`src/rtl/cpu_job_pkg.sv`:
```
// Shared types and constants for the CPU job sequencer slice.
package cpu_job_pkg;

  typedef enum logic [1:0] {
    S_IDLE,
    S_LOAD,
    S_RUN,
    S_FIN
  } job_state_e;

  localparam logic [2:0]  FUNCT3_WORD = 3'b010;
  localparam int unsigned LOAD_WORDS  = 3;

  localparam logic [31:0] DEF_SP_ADDR     = 32'h0000_0400;
  localparam logic [31:0] DEF_EP_ADDR     = 32'h0000_0404;
  localparam logic [31:0] DEF_DONE_ADDR   = 32'h0000_0408;
  localparam int unsigned DEF_TIMEOUT_CYC = 200000;
  localparam int unsigned DEF_CNT_W       = 18;

endpackage

```
`src/rtl/job_watchdog.sv`:
```
// Run-time watchdog: counts enabled cycles from zero, flags the last allowed cycle.
module job_watchdog #(
  parameter int unsigned TIMEOUT_CYC = 200000,
  parameter int unsigned CNT_W       = 18
) (
  input  logic clk_i,
  input  logic rst_i,
  input  logic clear_i,
  input  logic en_i,
  output logic expire_o
);

  localparam logic [CNT_W-1:0] LAST = CNT_W'(TIMEOUT_CYC - 1);

  logic [CNT_W-1:0] cnt_q, cnt_d;

  always_comb begin
    cnt_d = cnt_q;
    if (clear_i) begin
      cnt_d = '0;
    end else if (en_i) begin
      cnt_d = cnt_q + 1'b1;
    end
  end

  always_ff @(posedge clk_i) begin
    if (rst_i) begin
      cnt_q <= '0;
    end else begin
      cnt_q <= cnt_d;
    end
  end

  assign expire_o = en_i && (cnt_q == LAST);

endmodule

```
`src/rtl/cpu_job_sequencer.sv`:
```
// Runs one path-planning job on the core: preload memory, release the core,
// wait for the mailbox write or the watchdog, then hand the port to readback.
module cpu_job_sequencer
  import cpu_job_pkg::*;
#(
  parameter logic [31:0] SP_ADDR     = DEF_SP_ADDR,
  parameter logic [31:0] EP_ADDR     = DEF_EP_ADDR,
  parameter logic [31:0] DONE_ADDR   = DEF_DONE_ADDR,
  parameter int unsigned TIMEOUT_CYC = DEF_TIMEOUT_CYC,
  parameter int unsigned CNT_W       = DEF_CNT_W
) (
  input  logic        clk,
  input  logic        reset,
  input  logic        start,
  input  logic [4:0]  sp,
  input  logic [4:0]  ep,
  input  logic [31:0] rd_addr,
  input  logic        cpu_we,
  input  logic [31:0] cpu_addr,
  input  logic [31:0] cpu_wdata,
  input  logic [2:0]  cpu_funct3,
  output logic        cpu_rst,
  output logic        mem_we,
  output logic [31:0] mem_addr,
  output logic [31:0] mem_wdata,
  output logic [2:0]  mem_funct3,
  output logic        busy,
  output logic        done,
  output logic        timeout,
  output logic [31:0] status
);

  job_state_e  state_q, state_d;
  logic [1:0]  idx_q, idx_d;
  logic [4:0]  sp_q, sp_d, ep_q, ep_d;
  logic        done_q, done_d, timeout_q, timeout_d;
  logic [31:0] status_q, status_d;
  logic        in_run, wd_expire, mbox_hit;

  assign in_run   = (state_q == S_RUN);
  assign mbox_hit = cpu_we && (cpu_addr == DONE_ADDR) && (cpu_wdata != '0);

  job_watchdog #(
    .TIMEOUT_CYC(TIMEOUT_CYC),
    .CNT_W      (CNT_W)
  ) u_wdog (
    .clk_i   (clk),
    .rst_i   (reset),
    .clear_i (!in_run),
    .en_i    (in_run),
    .expire_o(wd_expire)
  );

  always_comb begin
    state_d   = state_q;
    idx_d     = idx_q;
    sp_d      = sp_q;
    ep_d      = ep_q;
    done_d    = done_q;
    timeout_d = timeout_q;
    status_d  = status_q;
    case (state_q)
      S_IDLE, S_FIN: begin
        if (start) begin
          sp_d      = sp;
          ep_d      = ep;
          done_d    = 1'b0;
          timeout_d = 1'b0;
          status_d  = '0;
          idx_d     = '0;
          state_d   = S_LOAD;
        end
      end
      S_LOAD: begin
        if (idx_q == 2'(LOAD_WORDS - 1)) begin
          idx_d   = '0;
          state_d = S_RUN;
        end else begin
          idx_d = idx_q + 2'd1;
        end
      end
      S_RUN: begin
        // A mailbox store on the watchdog's last cycle still counts as completion.
        if (mbox_hit) begin
          status_d = cpu_wdata;
          done_d   = 1'b1;
          state_d  = S_FIN;
        end else if (wd_expire) begin
          timeout_d = 1'b1;
          state_d   = S_FIN;
        end
      end
      default: state_d = S_IDLE;
    endcase
  end

  always_ff @(posedge clk) begin
    if (reset) begin
      state_q   <= S_IDLE;
      idx_q     <= '0;
      sp_q      <= '0;
      ep_q      <= '0;
      done_q    <= 1'b0;
      timeout_q <= 1'b0;
      status_q  <= '0;
    end else begin
      state_q   <= state_d;
      idx_q     <= idx_d;
      sp_q      <= sp_d;
      ep_q      <= ep_d;
      done_q    <= done_d;
      timeout_q <= timeout_d;
      status_q  <= status_d;
    end
  end

  always_comb begin
    mem_we     = 1'b0;
    mem_addr   = rd_addr;
    mem_wdata  = '0;
    mem_funct3 = FUNCT3_WORD;
    case (state_q)
      S_LOAD: begin
        mem_we = 1'b1;
        case (idx_q)
          2'd0: begin
            mem_addr  = SP_ADDR;
            mem_wdata = {27'b0, sp_q};
          end
          2'd1: begin
            mem_addr  = EP_ADDR;
            mem_wdata = {27'b0, ep_q};
          end
          default: begin
            mem_addr  = DONE_ADDR;
            mem_wdata = '0;
          end
        endcase
      end
      S_RUN: begin
        mem_we     = cpu_we;
        mem_addr   = cpu_addr;
        mem_wdata  = cpu_wdata;
        mem_funct3 = cpu_funct3;
      end
      default: ;
    endcase
  end

  assign cpu_rst = !in_run;
  assign busy    = (state_q == S_LOAD) || in_run;
  assign done    = done_q;
  assign timeout = timeout_q;
  assign status  = status_q;

endmodule

```
`config.mk`:
```
export PLATFORM = ihp-sg13g2
export DESIGN_NAME = cpu_job_sequencer
export DESIGN_NICKNAME = d
export VERILOG_FILES = /design/src/rtl/cpu_job_pkg.sv /design/src/rtl/job_watchdog.sv /design/src/rtl/cpu_job_sequencer.sv
export SDC_FILE = /design/constraint.sdc
export NUM_CORES = 1
export LEC_CHECK = 0
export BUFFER_PORTS_ARGS = -buffer_cell sg13g2_buf_2
export CORE_ASPECT_RATIO = 0.7
export CORE_MARGIN = 22
export CORE_UTILIZATION = 50
export DETAILED_ROUTE_END_ITERATION = 8
export HOLD_SLACK_MARGIN = 0.12
export PLACE_DENSITY = 0.83
export SLEW_MARGIN = 25
export SYNTH_ARGS = -nofsm -noshare
export SYNTH_HDL_FRONTEND = slang
export SYNTH_SLANG_ARGS = --single-unit
```
`constraint.sdc`:
```
create_clock -name clk -period 1.3 [get_ports clk]
set_clock_uncertainty 0.05 [all_clocks]
set_input_delay 0.065 -clock clk [delete_from_list [all_inputs] [get_ports clk]]
set_output_delay 0.065 -clock clk [all_outputs]
set_load 0.01 [all_outputs]
```
* Word level (Yosys, flattened, before mapping)
Cells that the tools add are included.
** Storage, ports and cells
- Output and inout port bits :: 104
- Bits in registers :: 66
** Cells by class
- Mux-type cells :: 23
- Add/subtract/negate cells :: 2
- Reductions and logical operators :: 17
- Bitwise operators :: 1
- Eq/ne operators :: 13
** Operators with widths (number)
- 32-bit case mux with 2 select lines :: 3
- 32-bit two-way mux :: 2
- 32-bit by 11-bit equality test with 1-bit output (second input constant) :: 1
- 32-bit nonzero test :: 1
- 18-bit by 1-bit adder with 18-bit output (second input constant) :: 1
- 18-bit equality test (second input constant) :: 1
- 2-bit two-way mux :: 6
- 5-bit case mux with 2 select lines :: 1
- 4-bit case mux with 2 select lines :: 1
- 2-bit equality test (second input constant) :: 3
- 2-bit inequality test (second input constant) :: 3
- 1-bit case mux with 2 select lines :: 3
- 2-bit case mux with 3 select lines :: 1
- 3-bit AND reduction :: 2
- 2-bit by 1-bit equality test with 1-bit output (second input constant) :: 2
- 2-bit zero test :: 2
- 1-bit two-way mux :: 4
- 2-bit by 1-bit inequality test with 1-bit output (second input constant) :: 2
- 2-bit case mux with 2 select lines :: 1
- 2-bit AND reduction :: 2
- 4-bit AND reduction :: 1
- 2-bit nonzero test :: 2
- 2-bit OR reduction :: 2
- 1-bit logical AND :: 3
- other kinds (6) :: 6

* Depth between registers and ports, before layout
Gate-level depths: netlist of run 1.
- Depth in word-level cells :: 5
- Depth in mapped cells :: 9

* By module
A second synthesis of run 1 with hierarchy kept.
** Unflattened totals
- Cell total of the unflattened synthesis :: 566
- Area total of the unflattened synthesis :: 8184.5 um^2
** Modules (own cells, without submodules)
- cpu_job_sequencer :: seq. area each 2351.5 um^2, area each 6484.4 um^2, cells an instance 469, times used 1
- job_watchdog :: seq. area each 881.8 um^2, area each 1700.1 um^2, cells an instance 97, times used 1

* Least setup slack after synthesis of run 1
No wires, ideal clock.
- Path kind :: in2reg
- From :: input cpu_addr[12]
- To :: register status_q[10], in the netlist status[10]
- Arrival time :: 0.986 ns
- Library setup time :: 0.122 ns
- Stages on the path :: 7
- Path slack :: 0.142 ns
- Required time :: 1.128 ns
- Cells stage by stage :: nor4_2 -> nand4_1 -> nor4_2 -> and4_1 -> buf_8 -> buf_8 -> mux2_1
** On the way
- Cells in the longest elaborated chain, start to end :: 5
** RTL lines
- from (decl) :: RTL line cpu_job_sequencer.sv:19 : input logic [31:0] cpu_addr,
- 32-bit by 11-bit equality test with 1-bit output :: RTL line cpu_job_sequencer.sv:41 : assign mbox_hit = cpu_we && (cpu_addr == DONE_ADDR) && (cpu_wdata != '0);
- 1-bit logical AND (2 in a row) :: RTL line cpu_job_sequencer.sv:41
- 2-bit by 1-bit inequality test with 1-bit output (no line)
- 3-bit AND reduction (no line)
- to (signal assigned) :: RTL line cpu_job_sequencer.sv:113 : status_q <= status_d;
- to (decl) :: RTL line cpu_job_sequencer.sv:37 : logic [31:0] status_q, status_d;
No other way between the ends.
A chain may end at the register's enable or synchronous reset.

* Final worst setup path of run 1
- From :: register state_q[0]
- To :: register status_q[12], in the netlist status[12]
** On the way
- Cells in the longest elaborated chain, start to end :: 4
** RTL lines
- from (decl) :: RTL line cpu_job_sequencer.sv:33 : job_state_e state_q, state_d;
- from (signal assigned) :: RTL line cpu_job_sequencer.sv:107 : state_q <= state_d;
- 2-bit equality test or 2-bit zero test (tied branches) :: RTL line cpu_job_sequencer.sv:62 : case (state_q)
- 2-bit OR reduction :: RTL line cpu_job_sequencer.sv:62
- 2-bit inequality test (no line) or 2-bit nonzero test (tied branches)
- 3-bit AND reduction (no line)
Several ways; a longest one is shown, not always the timed one.

==> results.json, run 1 <==
{
  "outcome": "complete, but fails checks",
  "violations": "max-fanout violations, negative setup slack",
  "clk_pin_slew_ns": 0.03,
  "syn-cell-area_um2": 7970,
  "worstMarginPinSlew_ns": 0.334,
  "rsz0062_at_grt": "yes",
  "cp_top_family": "simple AND/OR/NAND/NOR gates",
  "setup_viol": 49,
  "grt_max_degree": 17,
  "drv_fanout": 1,
  "diodes": 0,
  "path_max_fanout": 5,
  "drive_gt1_frac": 0.320,
  "grt_pass1_vias": 5205,
  "htree_levels": 4,
  "numCtsBuffers": 17,
  "ff_latch_area_um2": 3240,
  "cts_max_path_buffers": 2,
  "ys_seq_area_frac": 0.406,
  "track_usage": 0.117,
  "via_per_inst": 6.22,
  "p_leak_nw": 301,
  "syn_area_per_cell_um2": 15.1,
  "cts.sinks": 66,
  "io_pins": 217,
  "areaGrowthSynthToFinish_pct": 62.7,
  "numPortBuffers": 216,
  "synth.largest_area_cell": "dfrbpq_1",
  "routed_wl_um": 30700,
  "cp_num_buf_inv": 4,
  "start_kind": "flop",
  "num-fill-cells": 464,
  "finalCritPeriodShare": 1.06,
  "nWellTaps": 0,
  "clock_latency_ns": 0.29,
  "grt_use_metal3": 0.172,
  "cpMaxStageDelayCell": "dfrbpq_2",
  "drt-wirelength-per-cell_um": 32.6,
  "multi_input_area_um2": 4000,
  "mostFrequentLayoutCells": "229 x buf_2, 96 x and2_1, 71 x buf_1",
  "start_util": 0.518,
  "place_ws_ns": -0.0959,
  "power.density_nw_per_um2": 485,
  "synth_area_leaders": "dfrbpq_1 41%, mux2_1 14%, and2_1 11%",
  "crit_top_cell": "nor2_2",
  "synth_cells": 527,
  "antenna_found_initial": 0,
  "synth_seq_cells": 66,
  "ir_drop_mv": 19.7,
  "max_slew_margin": 0.867,
  "dieArea_um2": 29200,
  "die_h_um": 150,
  "max_freq_mhz": 727,
  "drt_iter0_drc": 547,
  "maxCapViolations": 0,
  "cts_tree": "done",
  "use_metal2": 0.304,
  "layout_commonest_cell": "buf_2",
  "dr.pass1.iters": 4,
  "drv_slew": 0,
  "worstPathCellList": "buf_1 > nor2_2 > inv_2 > and3_2 > nor2_2 > buf_8 > buf_2 > and2_1 > mux2_1",
  "crit_type": "flop to flop",
  "fin_ws_ns": -0.0763,
  "die-width_um": 195,
  "rows": 27,
  "yosysWarnings": 1,
  "overflow": 0,
  "slowest_delay_ns": 0.22,
  "core-area_um2": 15400,
  "hold_viol": 0,
  "num_vias": 5861,
  "use_metal4": 0.0104,
  "postRouteAntennaNets": 0,
  "grt_pass1_wl_um": 38200,
  "finalSetupTns_ns": -1.70,
  "cp_data_arrival_time_ns": 1.50,
  "gp_congestion": 0.652,
  "synth.top_cell.area_share": 0.406,
  "root_buffer": "buf_8",
  "grt_busiest_layer": "Metal2",
  "fin_area_um2": 13000,
  "cp.required_ns": 1.42,
  "drc_errors": 0,
  "yosysUniqueCellTypes": 32,
  "period_minus_slack_ns": 1.38,
  "critPathCaptureType": "flop",
  "min_path_type": "input port to flop",
  "dpl_cell_area_um2": 10600,
  "nets": 1044,
  "hold_ws_ns": 0.209,
  "hpwl_um": 19100
}
[registers in the layout, indices dropped and copies added, names as in the netlist]
register and flops:
done 1, u_wdog.cnt_q 18, sp_q 5, idx_q 2
status 32, ep_q 5, state_q 2, timeout 1
[timing repair]
action                                 CTS  global route
gates resized for setup                 36            49
pin swaps                                5            26
hold buffers                            50             0
endpoints found under the hold margin   51             0
setup endpoints to repair               66            95
gates cloned                             0             0
setup buffers                            7            22
[power by group]
group	switching (W)	internal [W]
clock	0.000812	0.00187
sequential	0.0000129	0.00278
combinational	0.000365	0.000443
[Yosys cell counts (all sizes together)]
master  instances
and2           96
dfrbpq         66
buf            63
mux2           60
inv            43
a22oi          35
nand2          32
nor2           31
a21oi          16
nor4           16
nand4          11
o21ai          11
xor2           11
nand3           8
xnor2           6
nand2b          4
nor3            4
or2             3
a21o            2
and4            2
nor2b           2
a221oi          1
and3            1
nand3b          1
or4             1
tiehi           1
[cell families after synthesis]
kind of cell | Yosys count | synth area share
AND/OR/NAND/NOR | 212 | 0.244
buffers and inverters | 106 | 0.0984
flip-flops | 66 | 0.406
AO/OA/AOI/OAI | 65 | 0.0834
multiplexers | 60 | 0.137
XOR/XNOR | 17 | 0.0310
other | 1 | 0.000911
[through the flow]
stage | util | total power, W | std cells
after global placement | 0.691 | 0.00335 | 838
after floorplan | - | 0.00306 | 592
after global routing | 0.843 | 0.00643 | 943
final | 0.843 | 0.00628 | 943
after CTS | 0.811 | 0.00611 | 926
after detailed placement | 0.691 | 0.00337 | 838
[per-layer routing]
layer	vias up	wire length (um)
Metal1	2547	-
Metal2	2793	14800
Metal3	508	12200
Metal4	13	3660
Metal5	-	71
[final cells by class]
type / instances / share of cell area
repair buffers: 383 / 0.322
multi-input cells: 354 / 0.309
flip-flops and latches: 66 / 0.250
clock buffers: 17 / 0.0578
tie cells: 66 / 0.0369
inverters: 43 / 0.0183
clock inverters: 14 / 0.00588
[worst reg2reg max path: cells and delay by family, from the launching register on]
kind          cells  stage delay (ns)
mux               1             0.12
flops             1             0.22
buf+inv           4             0.40
simple gates      4             0.48
[final timing paths]
check,start,end,slack (ns),cells after the start
max reg2reg,state_q[0]$_SDFFE_PP0P_,status[12]$_SDFFE_PP0P_,-0.08,9
max,state_q[0]$_SDFFE_PP0P_,status[12]$_SDFFE_PP0P_,-0.08,9
min reg2reg,sp_q[3]$_SDFFE_PP0P_,sp_q[3]$_SDFFE_PP0P_,0.25,2
min,cpu_addr[28],done$_SDFFE_PP0P_,0.21,7
Note: power is estimated with default switching activity, not from simulation.
==> run 2: changes to the inputs <==
==> constraint.sdc (replaced) <==
create_clock -name clk -period 1.3 [get_ports clk]
set_clock_uncertainty 0.05 [all_clocks]
set_input_delay 0.195 -clock clk [delete_from_list [all_inputs] [get_ports clk]]
set_output_delay 0.195 -clock clk [all_outputs]
set_load 0.01 [all_outputs]
==> results.json, run 2 (synthesis results as in run 1) <==
{
  "mostFrequentLayoutCells": "229 x buf_2, 108 x buf_1, 96 x and2_1",
  "setup_viol": 102,
  "finalSetupTns_ns": -12.86,
  "diodes": 0,
  "cts.sinks": 66,
  "drt-wirelength-per-cell_um": 31.9,
  "seqPwrFrac": 0.448,
  "nWellTaps": 0,
  "hold_viol": 0,
  "start_kind": "flop",
  "ir_drop_mv": 8.36,
  "max_slew_margin": 0.898,
  "clk_pin_slew_ns": 0.03,
  "p_comb_frac": 0.124,
  "switching_share": 0.189,
  "rsz0062_at_grt": "yes",
  "worstPathCellList": "inv_2 > nor2_2 > buf_1 > buf_1 > buf_1 > buf_1 > buf_1 > buf_1 > and4_2 > buf_8 > buf_16 > mux2_1",
  "drive_gt1_frac": 0.327,
  "drv_slew": 0,
  "cpMaxStageDelayCell": "dfrbpq_2",
  "track_usage": 0.119,
  "die-width_um": 195,
  "rows": 27,
  "cp_data_arrival_time_ns": 1.66,
  "numPortBuffers": 216,
  "worstMarginPinSlew_ns": 0.256,
  "max_freq_mhz": 646,
  "p_leak_nw": 299,
  "critPathCaptureType": "flop",
  "slowest_delay_ns": 0.21,
  "numCtsBuffers": 17,
  "finalCritPeriodShare": 1.19,
  "dr.pass1.iters": 4,
  "p_clk_frac": 0.428,
  "postRouteAntennaNets": 0,
  "maxCapViolations": 0,
  "cp.required_ns": 1.41,
  "cts_max_path_buffers": 2,
  "grt_max_degree": 17,
  "drt_iter0_drc": 528,
  "overflow": 0,
  "start_util": 0.518,
  "cts_tree": "done",
  "die_h_um": 150,
  "io_pins": 217,
  "num_vias": 5558,
  "clock_latency_ns": 0.29,
  "p_int_w": 0.00506,
  "core-area_um2": 15400,
  "violations": "max-fanout violations, negative setup slack",
  "path_max_fanout": 8,
  "min_path_type": "input port to flop",
  "areaGrowthSynthToFinish_pct": 60.2,
  "period_minus_slack_ns": 1.55,
  "largest_register_ffs": 32,
  "p_switching_w": 0.00118,
  "crit_type": "flop to flop",
  "power.density_nw_per_um2": 489,
  "grt_pass1_vias": 5146,
  "outcome": "complete, but fails checks",
  "nets": 1042,
  "via_per_inst": 5.91,
  "grt_pass1_wl_um": 38800,
  "layout_commonest_cell": "buf_2",
  "drc_errors": 0,
  "root_buffer": "buf_8",
  "drv_fanout": 1,
  "htree_levels": 4,
  "hpwl_um": 20000,
  "gp_congestion": 0.648,
  "dieArea_um2": 29200,
  "routed_wl_um": 30000,
  "crit_top_cell": "buf_1",
  "place_ws_ns": -0.196,
  "fin_ws_ns": -0.247,
  "antenna_found_initial": 0
}
[run 2: timing repair]
item | in CTS | in global routing
setup endpoints to repair | 76 | 106
resized for setup | 58 | 36
hold buffers | 10 | 0
endpoints found under the hold margin | 10 | 0
setup buffers | 15 | 23
pin swaps | 17 | 31
[run 2: power by group through the flow]
stage               sequential [W]  clock [W]  combinational [W]
finish                     0.00279    0.00267           0.000774
global route               0.00279    0.00277           0.000815
global placement           0.00281          0           0.000550
floorplan                  0.00281          0           0.000255
detailed placement         0.00281          0           0.000577
CTS                        0.00279    0.00266           0.000666
[run 2: final cells by class]
class | count | area (um2)
Timing Repair Buffer | 381 | 3980
Tie cell | 66 | 479
Inverter | 43 | 241
Clock inverter | 14 | 76.2
Clock buffer | 17 | 749
Multi-Input combinational cell | 354 | 3990
Fill cell | 514 | 2620
Sequential cell | 66 | 3240
[run 2: path summary, 6_finish.rpt]
kind / startpoint / endpoint / slack (ns) / depth (start not counted)
worst max-delay path: state_q[1]$_SDFFE_PP0P_ / status[21]$_SDFFE_PP0P_ / -0.25 / 12
worst min-delay path: cpu_wdata[3] / status[3]$_SDFFE_PP0P_ / 0.19 / 4
worst max register to register: state_q[1]$_SDFFE_PP0P_ / status[21]$_SDFFE_PP0P_ / -0.25 / 12
worst min register to register: sp_q[3]$_SDFFE_PP0P_ / sp_q[3]$_SDFFE_PP0P_ / 0.25 / 2
[run 2: routing by layer]
metal / vias to the layer above / wire, um / part of all wire / global-route usage
Metal5: - / 31 / 0.0010 / 0
Metal4: 8 / 3110 / 0.10 / 0.00917
Metal3: 402 / 11700 / 0.39 / 0.169
Metal2: 2597 / 15100 / 0.50 / 0.323
Metal1: 2551 / - / - / -
[run 2: per-stage QoR]
step	util	instance area (um2)	power, W	instances	hold slack (ns)
2_1_floorplan	-	8440	0.00306	592	0.228
3_3_place_gp	0.708	10900	0.00336	865	0.238
3_5_place_dp	0.708	10900	0.00339	866	0.244
4_1_cts	0.806	12400	0.00611	920	0.123
5_1_grt	0.830	12800	0.00638	941	0.175
6_report	0.830	12800	0.00624	941	0.189
[run 2: worst max-delay path: cells and delay by family, from the launching register on]
| family | cells | cell delay (ns) |
|---|---|---|
| multiplexers | 1 | 0.18 |
| AND/OR/NAND/NOR | 2 | 0.28 |
| flip-flops | 1 | 0.21 |
| buffers and inverters | 9 | 0.70 |
==> run 3: changes to the inputs <==
--- a/config.mk
+++ b/config.mk
@@ -8,11 +8,11 @@
 export BUFFER_PORTS_ARGS = -buffer_cell sg13g2_buf_2
 export CORE_ASPECT_RATIO = 0.7
 export CORE_MARGIN = 22
-export CORE_UTILIZATION = 50
+export CORE_UTILIZATION = 54
 export DETAILED_ROUTE_END_ITERATION = 8
 export HOLD_SLACK_MARGIN = 0.12
-export PLACE_DENSITY = 0.83
-export SLEW_MARGIN = 25
+export PLACE_DENSITY = 0.89
+export SLEW_MARGIN = 20
 export SYNTH_ARGS = -nofsm -noshare
 export SYNTH_HDL_FRONTEND = slang
 export SYNTH_SLANG_ARGS = --single-unit
==> constraint.sdc (replaced) <==
create_clock -name clk -period 1.9 [get_ports clk]
set_clock_uncertainty 0.05 [all_clocks]
set_input_delay 0.285 -clock clk [delete_from_list [all_inputs] [get_ports clk]]
set_output_delay 0.285 -clock clk [all_outputs]
set_load 0.01 [all_outputs]
==> results.json, run 3 (synthesis results as in run 1) <==
{
  "dr.pass1.iters": 4,
  "critPathCaptureType": "primary output",
  "numCtsBuffers": 17,
  "via_per_inst": 5.56,
  "overflow": 0,
  "worstSetupStartpoint": "state_q[0]$_SDFFE_PP0P_",
  "drt_iter0_drc": 379,
  "start_util": 0.559,
  "routed_wl_um": 22700,
  "root_buffer": "buf_8",
  "drive_gt1_frac": 0.314,
  "cp_data_arrival_time_ns": 1.47,
  "htree_levels": 4,
  "cp_num_buf_inv": 5,
  "dieArea_um2": 27600,
  "path_max_fanout": 8,
  "antenna_found_initial": 0,
  "largest_register_ffs": 32,
  "clk_pin_slew_ns": 0.03,
  "place_ws_ns": 0.0935,
  "rsz0062_at_grt": "yes",
  "period_minus_slack_ns": 1.80,
  "layout_commonest_cell": "buf_2",
  "cts_tree": "done",
  "max_freq_mhz": 555,
  "drc_errors": 0,
  "cp.depth": 7,
  "diodes": 0,
  "die_h_um": 146,
  "slowest_delay_ns": 0.27,
  "cts_max_path_buffers": 2,
  "outcome": "complete, but fails checks",
  "grt_pass1_wl_um": 33400,
  "p_leak_nw": 290,
  "setup_viol": 0,
  "r2r_slack_ns": 0.16,
  "grt_pass1_vias": 4636,
  "worstMarginPinSlew_ns": 0.309,
  "io_pins": 217,
  "grt_max_degree": 17,
  "mostFrequentLayoutCells": "225 x buf_2, 96 x and2_1, 66 x dfrbpq_1, 66 x tiehi, 60 x mux2_1",
  "worstPathCellList": "buf_2 > buf_2 > buf_2 > mux2_1 > a22oi_1 > inv_1 > buf_2",
  "drt-wirelength-per-cell_um": 27.5,
  "die-width_um": 189,
  "min_path_type": "input port to flop",
  "max_slew_margin": 0.877,
  "drv_slew": 0,
  "ir_drop_mv": 7.33,
  "cts.sinks": 66,
  "hold_viol": 0,
  "regToRegEndpoint": "status[31]$_SDFFE_PP0P_",
  "finalCritPeriodShare": 0.949,
  "crit_top_cell": "buf_2",
  "rows": 26,
  "track_usage": 0.108,
  "dp.cells": 785,
  "areaGrowthSynthToFinish_pct": 40.5,
  "start_kind": "flop",
  "power.density_nw_per_um2": 366,
  "postRouteAntennaNets": 0,
  "violations": "max-fanout violations",
  "num_vias": 4592,
  "stdcell_count": 826,
  "cpMaxStageDelayCell": "dfrbpq_1",
  "core-area_um2": 14200,
  "drv_fanout": 1,
  "numPortBuffers": 216,
  "cp-endpoint": "mem_addr[4]",
  "crit_type": "flop to primary output",
  "nets": 927,
  "ff2ff_path_depth": 9,
  "fin_util": 0.786,
  "cp_top_family": "buffers and inverters",
  "hpwl_um": 18600,
  "nWellTaps": 0,
  "clock_latency_ns": 0.29,
  "gp_congestion": 0.649,
  "fin_ws_ns": 0.0973,
  "cp.required_ns": 1.56,
  "timing.rr.start": "state_q[1]$_SDFFE_PP0P_",
  "maxCapViolations": 0
}
[run 3: cell count changes in the layout (fill, tap and decap cells not counted), moves of 4 or more]
cell	before	now
buf_16	26	16
buf_4	7	1
buf_8	18	3
dfrbpq_2	6	0
dfrbpq_1	60	66
buf_1	108	29
buf_2	229	225
[run 3: how the worst min path moves through the flow]
| stage | start | to | slack [ns] | cells after the start |
|---|---|---|---|---|
| after detailed placement | ep_q[1]$_SDFFE_PP0P_ | ep_q[1]$_SDFFE_PP0P_ | 0.24 | 2 |
| after global placement | sp_q[1]$_SDFFE_PP0P_ | sp_q[1]$_SDFFE_PP0P_ | 0.24 | 2 |
| after CTS | ep[4] | ep_q[4]$_SDFFE_PP0P_ | 0.12 | 3 |
| after floorplan | sp_q[0]$_SDFFE_PP0P_ | sp_q[0]$_SDFFE_PP0P_ | 0.23 | 2 |
| final | ep[1] | ep_q[1]$_SDFFE_PP0P_ | 0.13 | 3 |
| after global routing | ep[1] | ep_q[1]$_SDFFE_PP0P_ | 0.12 | 3 |
[run 3: layer usage]
metal	share of wire	track usage	wire length, um	vias to the layer above
Metal1	-	-	-	2310
Metal2	0.50	0.264	11400	2105
Metal3	0.44	0.173	10100	173
Metal4	0.050	0.00748	1140	4
Metal5	0.0018	0	40	-
[run 3: area by class of cell]
class	instances	area [um2]
sequential	66	3230
fill	558	3050
multi-input combinational	354	3960
clock buffer	17	749
inverter	43	238
timing repair buffer	266	2460
clock inverter	14	76.2
tie	66	479
[run 3: power by group]
| part | internal (W) | total, W | switching [W] |
|---|---|---|---|
| Sequential | 0.00190 | 0.00191 | 0.00000859 |
| Combinational | 0.000187 | 0.000385 | 0.000198 |
| Clock | 0.00128 | 0.00180 | 0.000518 |
| Total | 0.00337 | 0.00409 | 0.000725 |
[run 3: worst min-delay path: stages]
cell and delay (ns):
buf_2 0.06, nand2_1 0.04, a21oi_1 0.05
[run 3: timing repair]
| action | 4_1_cts | 5_1_grt |
|---|---|---|
| endpoints found under the hold margin | 8 | 0 |
| gates resized for setup | 4 | 5 |
| hold buffers | 9 | 0 |
| setup endpoints to repair | 18 | 18 |
| pin swaps | 0 | 1 |
| setup buffers | 0 | 1 |
[run 3: stage by stage]
stage | total power [W] | hold slack (ns) | setup TNS [ns] | area (um2)
after floorplan | 0.00210 | 0.228 | 0 | 8440
after global placement | 0.00227 | 0.235 | 0 | 10200
after detailed placement | 0.00228 | 0.240 | 0 | 10200
after CTS | 0.00410 | 0.121 | 0 | 11200
after global routing | 0.00420 | 0.124 | -0.0408 | 11200
final | 0.00409 | 0.133 | 0 | 11200
